<file path="src/rtl/uart_pkg.sv">
// Shared UART definitions: receive/transmit FSM state encoding and default
// frame geometry. Optional feature macro: UART_RX_PARITY_EN adds the PARITY state.
package uart_pkg;

    localparam int UART_OVERSAMPLE = 16;  // s_tick periods per bit
    localparam int UART_DATA_SIZE  = 8;   // data bits per frame, LSB first

    typedef enum logic [2:0] {
        ST_IDLE   = 3'd0,
        ST_START  = 3'd1,
        ST_DATA   = 3'd2,
        ST_STOP   = 3'd3
`ifdef UART_RX_PARITY_EN
        , ST_PARITY = 3'd4
`endif
    } uart_state_e;

endpackage

</file>
<file path="src/rtl/uart_sync.sv">
// Two-flop synchronizer for the asynchronous serial line. Both flops reset to
// 1 so an idle (high) line is seen while and right after reset is applied.
module uart_sync (
    input  logic clk,
    input  logic reset_n,
    input  logic d,
    output logic q
);

    logic meta;

    // Two-stage capture of the asynchronous input.
    always_ff @(posedge clk) begin
        if (!reset_n) begin
            meta <= 1'b1;
            q    <= 1'b1;
        end else begin
            meta <= d;
            q    <= meta;
        end
    end

endmodule

</file>
<file path="src/rtl/uart_rx.sv">
// Oversampling UART receiver. Detects a start edge, re-checks it at mid-bit,
// samples each data bit at its centre (LSB first) and checks the stop bit.
// Optional feature macro: UART_RX_PARITY_EN (even parity bit after the data).
//
// Output protocol: there is no ready. rx_done, frame_error and parity_error
// are single-tick, mutually exclusive pulses; data is updated on the same edge
// that raises rx_done and is otherwise held until the next good frame.
module uart_rx
    import uart_pkg::*;
#(
    parameter int OVERSAMPLE = UART_OVERSAMPLE,
    parameter int DATA_SIZE  = UART_DATA_SIZE
) (
    input  logic                 s_tick,
    input  logic                 reset_n,
    input  logic                 rx,
    output logic [DATA_SIZE-1:0] data,
    output logic                 rx_done,
    output logic                 frame_error
`ifdef UART_RX_PARITY_EN
    , output logic               parity_error
`endif
);

    localparam int CNT_W = $clog2(OVERSAMPLE);
    localparam int BIT_W = $clog2(DATA_SIZE + 1);
    localparam logic [CNT_W-1:0] CNT_LAST = CNT_W'(OVERSAMPLE - 1);
    localparam logic [CNT_W-1:0] CNT_HALF = CNT_W'(OVERSAMPLE / 2 - 1);
    localparam logic [BIT_W-1:0] BIT_LAST = BIT_W'(DATA_SIZE - 1);

    uart_state_e          state;
    uart_state_e          next_state;
    logic                 rx_s;
    logic [CNT_W-1:0]     tick_cnt;
    logic [BIT_W-1:0]     bit_cnt;
    logic [DATA_SIZE-1:0] shift_q;
    // Set after a low stop bit so a held-low (break) line cannot restart a frame.
    logic                 wait_high;
    logic                 sample_bit;
    logic                 stop_sample;
    logic                 done_set;
    logic                 ferr_set;
`ifdef UART_RX_PARITY_EN
    logic                 par_bit;
    logic                 perr_set;
`endif

    uart_sync u_sync (
        .clk     (s_tick),
        .reset_n (reset_n),
        .d       (rx),
        .q       (rx_s)
    );

    // State register.
    always_ff @(posedge s_tick) begin
        if (!reset_n) state <= ST_IDLE;
        else          state <= next_state;
    end

    // Next-state decisions, all on the synchronized line.
    always_comb begin
        next_state = state;
        case (state)
            ST_IDLE:  if (!rx_s && !wait_high) next_state = ST_START;
            ST_START: if (tick_cnt == CNT_HALF) next_state = rx_s ? ST_IDLE : ST_DATA;
            ST_DATA:  if (tick_cnt == CNT_LAST && bit_cnt == BIT_LAST)
`ifdef UART_RX_PARITY_EN
                          next_state = ST_PARITY;
            ST_PARITY: if (tick_cnt == CNT_LAST) next_state = ST_STOP;
`else
                          next_state = ST_STOP;
`endif
            ST_STOP:  if (tick_cnt == CNT_LAST) next_state = ST_IDLE;
            default:  next_state = ST_IDLE;
        endcase
    end

    // Sample strobes and result decode; the pulses are registered below.
    always_comb begin
        sample_bit  = (state == ST_DATA) && (tick_cnt == CNT_LAST);
        stop_sample = (state == ST_STOP) && (tick_cnt == CNT_LAST);
        ferr_set    = stop_sample && !rx_s;
`ifdef UART_RX_PARITY_EN
        // Even parity: data bits plus parity bit must hold an even number of ones.
        perr_set    = stop_sample && rx_s && (^{shift_q, par_bit});
        done_set    = stop_sample && rx_s && !(^{shift_q, par_bit});
`else
        done_set    = stop_sample && rx_s;
`endif
    end

    // Tick/bit counters, shift register, output word and result pulses.
    always_ff @(posedge s_tick) begin
        if (!reset_n) begin
            tick_cnt    <= '0;
            bit_cnt     <= '0;
            shift_q     <= '0;
            data        <= '0;
            rx_done     <= 1'b0;
            frame_error <= 1'b0;
            wait_high   <= 1'b0;
`ifdef UART_RX_PARITY_EN
            par_bit      <= 1'b0;
            parity_error <= 1'b0;
`endif
        end else begin
            // Every non-idle state ends its interval by clearing the counter.
            if (state == ST_IDLE || tick_cnt == CNT_LAST ||
                (state == ST_START && tick_cnt == CNT_HALF))
                tick_cnt <= '0;
            else
                tick_cnt <= tick_cnt + 1'b1;

            if (state != ST_DATA) bit_cnt <= '0;
            else if (sample_bit)  bit_cnt <= bit_cnt + 1'b1;

            if (sample_bit) shift_q <= {rx_s, shift_q[DATA_SIZE-1:1]};

            if (done_set) data <= shift_q;

            if (ferr_set)                      wait_high <= 1'b1;
            else if (state == ST_IDLE && rx_s) wait_high <= 1'b0;

            rx_done     <= done_set;
            frame_error <= ferr_set;
`ifdef UART_RX_PARITY_EN
            if (state == ST_PARITY && tick_cnt == CNT_LAST) par_bit <= rx_s;
            parity_error <= perr_set;
`endif
        end
    end

endmodule

</file>
<file path="config.mk">
export PLATFORM = ihp-sg13g2
export DESIGN_NAME = uart_rx
export DESIGN_NICKNAME = d
export VERILOG_FILES = /design/src/rtl/uart_pkg.sv /design/src/rtl/uart_sync.sv /design/src/rtl/uart_rx.sv
export SDC_FILE = /design/constraint.sdc
export NUM_CORES = 1
export LEC_CHECK = 0
export BUFFER_PORTS_ARGS = -buffer_cell sg13g2_buf_1
export CAP_MARGIN = 5
export CORE_MARGIN = 24
export CORE_UTILIZATION = 40
export CTS_CLUSTER_SIZE = 6
export DETAILED_ROUTE_END_ITERATION = 8
export SLEW_MARGIN = 20
export SYNTH_ARGS = -nofsm -noshare
export SYNTH_HDL_FRONTEND = slang
export SYNTH_SLANG_ARGS = --single-unit
</file>
<file path="constraint.sdc">
create_clock -name s_tick -period 1.2 [get_ports s_tick]
set_input_delay 0.12 -clock s_tick [delete_from_list [all_inputs] [get_ports s_tick]]
set_output_delay 0.12 -clock s_tick [all_outputs]
set_load 0.005 [all_outputs]
</file>
==> results of run 1 <==
[sequential cells by signal, summed over array words and instances (netlist names)]
signal,flops
u_sync.q,1
frame_error,1
rx_done,1
bit_cnt,4
data,8
u_sync.meta,1
shift_q,8
wait_high,1
tick_cnt,4
state,2
[routing by layer]
layer | part of all wire (%) | vias up | global-route usage (%) | routed length, microns
Metal1 | - | 583 | - | -
Metal2 | 55 | 450 | 8.83 | 2080
Metal3 | 45 | 6 | 5.71 | 1710
Metal4 | 0.29 | 0 | 0 | 11
Metal5 | 0 | - | 0 | 0
[critical path: cells and delay by family (launching register included)]
kind	cells	cell delay, ns
compound gates	1	0.08
buf+inv	1	0.12
flops	1	0.23
simple gates	3	0.53
[where the power goes]
part / switching (mW) / internal, mW / total, mW
Combinational: 0.0287 / 0.0120 / 0.0408
Sequential: 0.00490 / 1.40 / 1.40
Clock: 0.230 / 0.276 / 0.506
Total: 0.264 / 1.69 / 1.95
[final timing paths]
| check | from | endpoint | slack [ns] | cells after the start |
|---|---|---|---|---|
| max | tick_cnt[3] | data[1] | 0.11 | 5 |
| max reg2reg | tick_cnt[3] | data[1] | 0.11 | 5 |
| min | rx | u_sync.meta | 0.06 | 2 |
| min reg2reg | u_sync.meta | u_sync.q | 0.29 | 1 |
[cell families after synthesis]
logic type | count (synthesis) | synth area share, %
and+or+nand+nor | 68 | 22.6
DFF | 31 | 57.4
AOI/OAI and AO/OA | 22 | 8.22
buffers and inverters | 12 | 6.99
xor gates and xnor gates | 7 | 3.84
muxes | 1 | 0.685
other | 1 | 0.274
[layout make-up]
type / instances / area share (%)
Tie cell: 31 / 7.49
Clock inverter: 1 / 0.181
Clock buffer: 9 / 4.35
Timing Repair Buffer: 24 / 5.86
Multi-Input combinational cell: 98 / 31.2
Sequential cell: 31 / 50.5
Inverter: 2 / 0.362
[metrics by stage]
step	setup slack (ns)	area (sq um)	cells	utilization, %
after detailed placement	0.109	2870	186	46.7
after global routing	0.0152	3000	196	49.0
after floorplan	0.246	2860	172	-
after global placement	0.146	2870	186	46.7
after CTS	0.0922	3000	196	49.0
final	0.108	3000	196	49.0
[placed cells by master (no fill, tap or decap)]
cell type,synthesis,routed
and4_2,0,1
tiehi,1,31
xnor2_1,3,3
nand4_1,3,3
inv_1,2,3
mux2_1,1,1
nand3b_1,1,1
or3_1,1,1
nor2_1,10,10
nand2b_1,10,10
and3_2,1,1
o21ai_1,1,1
and3_1,3,3
buf_1,2,23
buf_2,2,1
nand3_1,11,11
and2_1,3,3
nor2b_1,2,2
a22oi_1,1,1
nor2b_2,1,1
nand2_1,20,20
nor3_1,1,1
buf_4,0,9
a21oi_1,17,17
xor2_1,4,4
dfrbpq_1,31,31
a221oi_1,3,3
[timing repair]
action | in CTS | in global routing
hold buffers | 0 | 0
endpoints found under the setup margin | 0 | 1
setup buffers | 0 | 0
gates resized for setup | 0 | 1
==> results_dict.tcl, run 1 <==
set metrics [dict create \
    num_vias 1039 \
    ys_types 27 \
    first_pass_iters 4 \
    core-area_sq_um 6130 \
    worst_pin_slew_ns 0.173 \
    finalMaxSlewViolations 0 \
    syn_area_sq_um 2650 \
    num_rows 20 \
    synth_area_per_cell_sq_um 18.6 \
    grt_pass1_wl_microns 6280 \
    syn_to_final_growth_pct 13.5 \
    clk_latency_ns 0.22 \
    p_leak_nw 203 \
    slowest_stage "and4_2" \
    slew-limit-headroom_pct 93.1 \
    finalPower_mw 1.95 \
    grt_start_max_net_pins 9 \
    gp_congestion 0.461 \
    antenna_found_initial 0 \
    rsz0062_at_grt "false" \
    crit_path_end_kind "register" \
    layout_min_cycle_time_ns 1.09 \
    fin_setup_tns_ns 0 \
    drv_fanout 0 \
    seqCellArea_sq_um 1520 \
    cp.arrival_ns 1.18 \
    antenna_cells 0 \
    numPortBuffers 12 \
    viasPerCell 5.30 \
    drive_gt1_share_pct 6.63 \
    nWellTaps 0 \
    hold_path.class "in -> reg" \
    clockRootBuffer "buf_4" \
    power.density_nw_per_um2 649 \
    path_class "reg -> reg" \
    cp_data_required_time_ns 1.29 \
    fp.dieW_microns 129 \
    period_share_pct 91.0 \
    cts_buffer_depth 2 \
    n_fill_cell 368 \
    htreeDepth 3 \
    fin_worst_skew_ns 0.00420 \
    drt_iter0_drc 27 \
    finalHoldViolCount 0 \
    maxCapViolCount 0 \
    grt-ovfl-total 0 \
    grt_pass1_vias 1141 \
    drc 0 \
    die_y_microns 129 \
    ys_top_cells_by_count "dfrbpq_1 (31), nand2_1 (20), a21oi_1 (17)" \
    clkTransAtPathRegs_ns 0.04 \
    critical-path-max-stage-delay_ns 0.25 \
    postSynthCellCount 142 \
    setup_viol 0 \
    routed_wl_microns 3800 \
    yosys_warnings 1 \
    critPathLaunchType "register" \
    drt.antenna.violating_nets 0 \
    pin_count 13 \
    wl_per_cell_microns 19.4 \
    multiInputGateArea_sq_um 938 \
    ys_ff_latch 31 \
    status "complete, no violations" \
    worstPathMaxFanout 8 \
    fmax_ghz 0.916 \
    grt_use_total_pct 3.55 \
    synth.area.top_cells "dfrbpq_1 (57%), a21oi_1 (5.8%), nand2_1 (5.5%)" \
    cts_tree "done" \
    cts_buffers 9 \
    dpl.hpwl_microns 2880 \
    yosysMostFrequentCell "dfrbpq_1" \
    synth_ff_type "dfrbpq_1" \
    die_area_sq_um 16700 \
    crit_chain "and4_2 -> and3_2 -> buf_2 -> nand3_1 -> a21oi_1" \
    synth_top_cell_by_area "dfrbpq_1" \
    seq_area_frac_synth_pct 57.4 \
    yosysTopAreaCellShare_pct 57.4 \
    timing.hold.ws_ns 0.0580 \
    nets 200 \
    start_util_pct 43.2 \
    ir_worst_vdd_mv 5.25 \
    clock_sinks 31 \
]
(Power assumes the default switching activity.)
==> run 2: changes to the inputs <==
--- a/config.mk
+++ b/config.mk
@@ -5,6 +5,7 @@
 export SDC_FILE = /design/constraint.sdc
 export NUM_CORES = 1
 export LEC_CHECK = 0
+export ABC_AREA = 1
 export BUFFER_PORTS_ARGS = -buffer_cell sg13g2_buf_1
 export CAP_MARGIN = 5
 export CORE_MARGIN = 24
==> run 2 against run 1 <==
Compared with the run above: clock power about the same; sequential share of layout area is 0.81 points lower; register-to-register slack is essentially flat; largest cell class unchanged; largest power group unchanged; combinational power rose to 4.8 times the previous value; worst setup slack better by 0.0026 ns; critical endpoint is now shift_q[4].
==> results_dict.tcl, run 2 <==
set metrics [dict create \
    status "complete, no violations" \
    nets 210 \
    numPortBuffers 12 \
    pin_count 13 \
    clk_latency_ns 0.22 \
    drt_iter0_drc 40 \
    setup_viol 0 \
    core-area_sq_um 6060 \
    top_regs "data: 8 flops, shift_q: 8 flops" \
    post-cts-setup-buffers 0 \
    holdPathStages 2 \
    first_pass_iters 4 \
    clkTransAtPathRegs_ns 0.04 \
    cp.arrival_ns 1.18 \
    grt_pass1_vias 1084 \
    synth_ff_type "dfrbpq_1" \
    num_vias 1014 \
    cts_buffer_depth 2 \
    pre_cts_slack_ns 0.109 \
    yosysTopAreaCellShare_pct 59.0 \
    slowest_stage "dfrbpq_1" \
    crit_path_end_kind "register" \
    worst-path-buf-inv 3 \
    wl_metal3_microns 1590 \
    synth_area_per_cell_sq_um 17.4 \
    maxCapViolCount 0 \
    clockRootBuffer "buf_4" \
    hold_path.class "in -> reg" \
    timing.hold.ws_ns 0.0555 \
    num_rows 20 \
    fin_worst_skew_ns 0.00198 \
    ys_top_cells_by_count "dfrbpq_1 (31), nor2_1 (28), inv_1 (16)" \
    die_area_sq_um 16400 \
    crit_chain "nand2_2 -> nor3_2 -> buf_2 -> nand2_2 -> buf_2 -> buf_1 -> a21oi_1" \
    wl_metal2_microns 1930 \
    drt.antenna.violating_nets 0 \
    fmax_ghz 0.918 \
    most-common-layout-cells "dfrbpq_1 (31), tiehi (31), nor2_1 (28)" \
    power.density_nw_per_um2 716 \
    critical-path-max-stage-delay_ns 0.20 \
    cts_resized 0 \
    cp_data_required_time_ns 1.29 \
    die_y_microns 128 \
    finalHoldViolCount 0 \
    n_fill_cell 375 \
    critPathLaunchType "register" \
    finalMaxSlewViolations 0 \
    path_class "reg -> reg" \
    finalPower_mw 2.19 \
    gp_congestion 0.456 \
    drive_gt1_share_pct 14.1 \
    worst_pin_slew_ns 0.238 \
    grt_start_max_net_pins 9 \
    ys_types 20 \
    ir_worst_vdd_mv 6.00 \
    cp_top_family "buffers and inverters" \
    crit_cells 7 \
    drv_fanout 0 \
    drc 0 \
    yosys_warnings 1 \
    stdcell_count 206 \
    synth.area.top_cells "dfrbpq_1 (59%), nor2_1 (7.9%), nor3_2 (6.3%)" \
    start_util_pct 42.5 \
    seqCellArea_sq_um 1520 \
    wl_per_cell_microns 17.4 \
    nWellTaps 0 \
    synth_top_cell_by_area "dfrbpq_1" \
    seq_area_frac_synth_pct 59.0 \
    ff2ff_path_depth 7 \
    viasPerCell 4.92 \
    antenna_cells 0 \
    wl_metal4_microns 65 \
    cts_buffers 9 \
    syn_to_final_growth_pct 18.7 \
    fp.dieW_microns 128 \
    syn_area_sq_um 2570 \
    yosysMostFrequentCell "dfrbpq_1" \
    finalWorstSetupSlack_ns 0.111 \
    ys_ff_latch 31 \
    routed_wl_microns 3580 \
    worstPathMaxFanout 8 \
    cts_hold_buf 0 \
    grt-ovfl-total 0 \
    period_share_pct 90.8 \
    clock_sinks 31 \
    grt_use_total_pct 3.38 \
    htreeDepth 3 \
    placed_cells 193 \
    slew-limit-headroom_pct 90.5 \
    cts_tree "done" \
    dpl.hpwl_microns 2800 \
    antenna_found_initial 0 \
    postSynthCellCount 148 \
    layout_min_cycle_time_ns 1.09 \
    grt_pass1_wl_microns 5940 \
    multiInputGateArea_sq_um 880 \
    p_leak_nw 196 \
]
==> run 2: changes by cell type in the layout (fill, tap and decap cells not counted), moves of 4 or more <==
| cell | delta |
|---|---|
| nor2_1 | +18 |
| inv_1 | +14 |
| nand2_1 | -13 |
| nor3_2 | +10 |
| o21ai_1 | +9 |
| nand3_1 | -7 |
| nand2b_1 | -6 |
| nor3_1 | +6 |
| a21oi_1 | -5 |
| buf_1 | -4 |
| xor2_1 | -4 |
==> run 2: metrics by stage <==
stage	setup TNS [ns]	util, %	instance area (sq um)
4_1_cts	0	50.0	3030
3_3_place_gp	0	47.8	2890
2_1_floorplan	0	-	2790
3_5_place_dp	0	47.8	2890
6_report	0	50.4	3050
5_1_grt	-0.00445	50.4	3050
==> run 2: kinds of logic (layout without fill, tap and decap cells) <==
group                     Yosys count  count (layout)  synth area share [%]
AOI/OAI and AO/OA                  22              22                  7.76
buffers and inverters              22              50                  6.49
xor gates and xnor gates            1               1                 0.564
DFF                                31              31                  59.0
and+or+nand+nor                    71              71                  25.9
other                               1              31                 0.282
==> run 2: worst register-to-register path: cells and delay by family (launching register included) <==
family                 cells  stage delay, ns
DFF                        1            0.20
and+or+nand+nor            3            0.31
AOI/OAI and AO/OA          1            0.08
buffers and inverters      3            0.37
==> run 2: area by class of cell <==
class                      count  share of cell area [%]
multi-input combinational     94                    28.8
clock buffer                   9                    4.28
sequential                    31                    49.7
clock inverter                 1                   0.178
tie                           31                    7.37
inverter                      18                    4.04
timing repair buffer          22                    5.59
==> run 2: path summary, 6_finish.rpt <==
path,to,startpoint,slack (ns)
worst max-delay path,shift_q[4],tick_cnt[0],0.11
worst min-delay path,u_sync.meta,rx,0.06
worst max register to register,shift_q[4],tick_cnt[0],0.11
worst min register to register,u_sync.q,u_sync.meta,0.27
==> run 2: power breakdown <==
group | switching, mW | internal (mW)
combinational | 0.123 | 0.0742
clock | 0.228 | 0.276
sequential | 0.0321 | 1.45
total | 0.383 | 1.80
==> run 2: per-layer routing <==
metal | track usage, % | vias to the layer above | share of wire, %
Metal5 | 0 | - | 0
Metal4 | 0 | 0 | 1.8
Metal3 | 5.49 | 10 | 44
Metal2 | 8.35 | 415 | 54
Metal1 | - | 589 | -
==> run 3: changes to the inputs <==
--- a/config.mk
+++ b/config.mk
@@ -12,6 +12,7 @@
 export CORE_UTILIZATION = 40
 export CTS_CLUSTER_SIZE = 6
 export DETAILED_ROUTE_END_ITERATION = 8
+export PLACE_DENSITY = 0.7
 export SLEW_MARGIN = 20
 export SYNTH_ARGS = -nofsm -noshare
 export SYNTH_HDL_FRONTEND = slang
==> run 3 against run 2 <==
Compared with the run above: sequential share of layout area is essentially flat; sequential cell count is the same; register-to-register slack is essentially flat; clock skew grew 0.0015 ns; final cell count is the same; total power is essentially flat; count of clock-buffer cells in the layout is the same; cell area is essentially flat.
==> results_dict.tcl, run 3 (synthesis gave the netlist of run 2 again) <==
set metrics [dict create \
    finalHoldViolCount 0 \
    drc 0 \
    layout_min_cycle_time_ns 1.10 \
    numPortBuffers 12 \
    drt.antenna.violating_nets 0 \
    grt_pass1_wl_microns 5620 \
    cts_tree "done" \
    pin_count 13 \
    fmax_ghz 0.910 \
    cp.arrival_ns 1.19 \
    gp_congestion 0.455 \
    nWellTaps 0 \
    setup_viol 0 \
    min_from "rx" \
    cts_buffer_depth 2 \
    num_vias 1031 \
    fp.dieW_microns 128 \
    power.density_nw_per_um2 716 \
    worst_pin_slew_ns 0.227 \
    crit_path_end_kind "register" \
    drv_fanout 0 \
    antenna_found_initial 0 \
    seqCellArea_sq_um 1520 \
    cts_buffers 9 \
    path_class "reg -> reg" \
    slew-limit-headroom_pct 90.9 \
    htreeDepth 3 \
    clock_sinks 31 \
    clk_latency_ns 0.22 \
    grt-ovfl-total 0 \
    finalPower_mw 2.18 \
    grt_pass1_vias 1052 \
    drive_gt1_share_pct 13.6 \
    ff2ff_path_depth 8 \
    drt_iter0_drc 34 \
    nets 210 \
    final_util_pct 50.4 \
    fin_worst_skew_ns 0.00344 \
    dpl.hpwl_microns 2630 \
    r2r_start "tick_cnt[0]" \
    maxCapViolCount 0 \
    antenna_cells 0 \
    top_regs "data: 8 flops, shift_q: 8 flops" \
    ir_worst_vdd_mv 3.74 \
    hold_path.class "in -> reg" \
    die_y_microns 128 \
    status "complete, no violations" \
    holdPathStages 2 \
    start_util_pct 42.5 \
    wl_per_cell_microns 16.8 \
    p_leak_nw 199 \
    first_pass_iters 4 \
    grt_start_max_net_pins 9 \
    worstPathMaxFanout 8 \
    viasPerCell 5.00 \
    grt_use_total_pct 3.19 \
    period_share_pct 91.6 \
    finalMaxSlewViolations 0 \
    syn_to_final_growth_pct 18.6 \
    num_rows 20 \
    cp_data_required_time_ns 1.29 \
    cts_hold_buf 0 \
    routed_wl_microns 3470 \
    die_area_sq_um 16400 \
    n_fill_cell 359 \
    multiInputGateArea_sq_um 880 \
    most-common-layout-cells "dfrbpq_1 (31), tiehi (31), nor2_1 (28)" \
    clockRootBuffer "buf_4" \
    startpoint "tick_cnt[0]" \
    core-area_sq_um 6060 \
    critPathLaunchType "register" \
    clkTransAtPathRegs_ns 0.04 \
]
-- run 3: cell count changes in the layout (fill, tap and decap cells not counted) --
cell | before | now
buf_1 | 19 | 20
buf_2 | 2 | 1
-- run 3: power breakdown --
| group | switching (mW) | total (mW) | internal [mW] |
|---|---|---|---|
| combinational | 0.118 | 0.192 | 0.0742 |
| clock | 0.230 | 0.506 | 0.276 |
| sequential | 0.0334 | 1.49 | 1.45 |
| total | 0.381 | 2.18 | 1.80 |
-- run 3: final cells by class --
cell class,instances,share of cell area (%)
tie cells,31,7.37
repair buffers,22,5.53
inverters,18,4.04
clock buffers,9,4.28
clock inverters,1,0.178
flip-flops and latches,31,49.8
multi-input cells,94,28.8
-- run 3: critical path: stages, from the launching register on --
cell and delay, ns:
dfrbpq_1 0.20, nand2_2 0.09, nor3_2 0.17, buf_1 0.12
nand2_2 0.08, buf_4 0.13, inv_8 0.04, o21ai_1 0.06
a21oi_1 0.08
-- run 3: path summary, 6_finish.rpt --
kind	end	slack [ns]
worst min register to register	u_sync.q	0.27
worst max-delay path	shift_q[1]	0.10
worst min-delay path	u_sync.meta	0.05
worst max register to register	shift_q[1]	0.10
-- run 3: per-layer routing --
layer	part of all wire, %	vias up	track usage, %	routed length [microns]
Metal1	-	588	-	-
Metal4	0.98	0	0	34
Metal2	53	434	7.86	1840
Metal3	46	9	5.20	1590
Metal5	0	-	0	0
-- run 3: what timing repair did --
| item | 4_1_cts | 5_1_grt |
|---|---|---|
| setup endpoints to repair | 0 | 8 |
| resized for setup | 0 | 1 |
| setup buffers | 0 | 3 |
-- run 3: through the flow --
stage / instance area [sq um] / TNS (ns) / instances / hold slack (ns) / setup WS, ns
after CTS: 3030 / 0 / 203 / 0.0452 / 0.108
final: 3050 / 0 / 206 / 0.0548 / 0.101
after global placement: 2890 / 0 / 193 / 0.262 / 0.154
after floorplan: 2790 / 0 / 178 / 0.207 / 0.312
after global routing: 3050 / -0.00905 / 206 / 0.0421 / -0.00896
after detailed placement: 2890 / 0 / 193 / 0.267 / 0.119
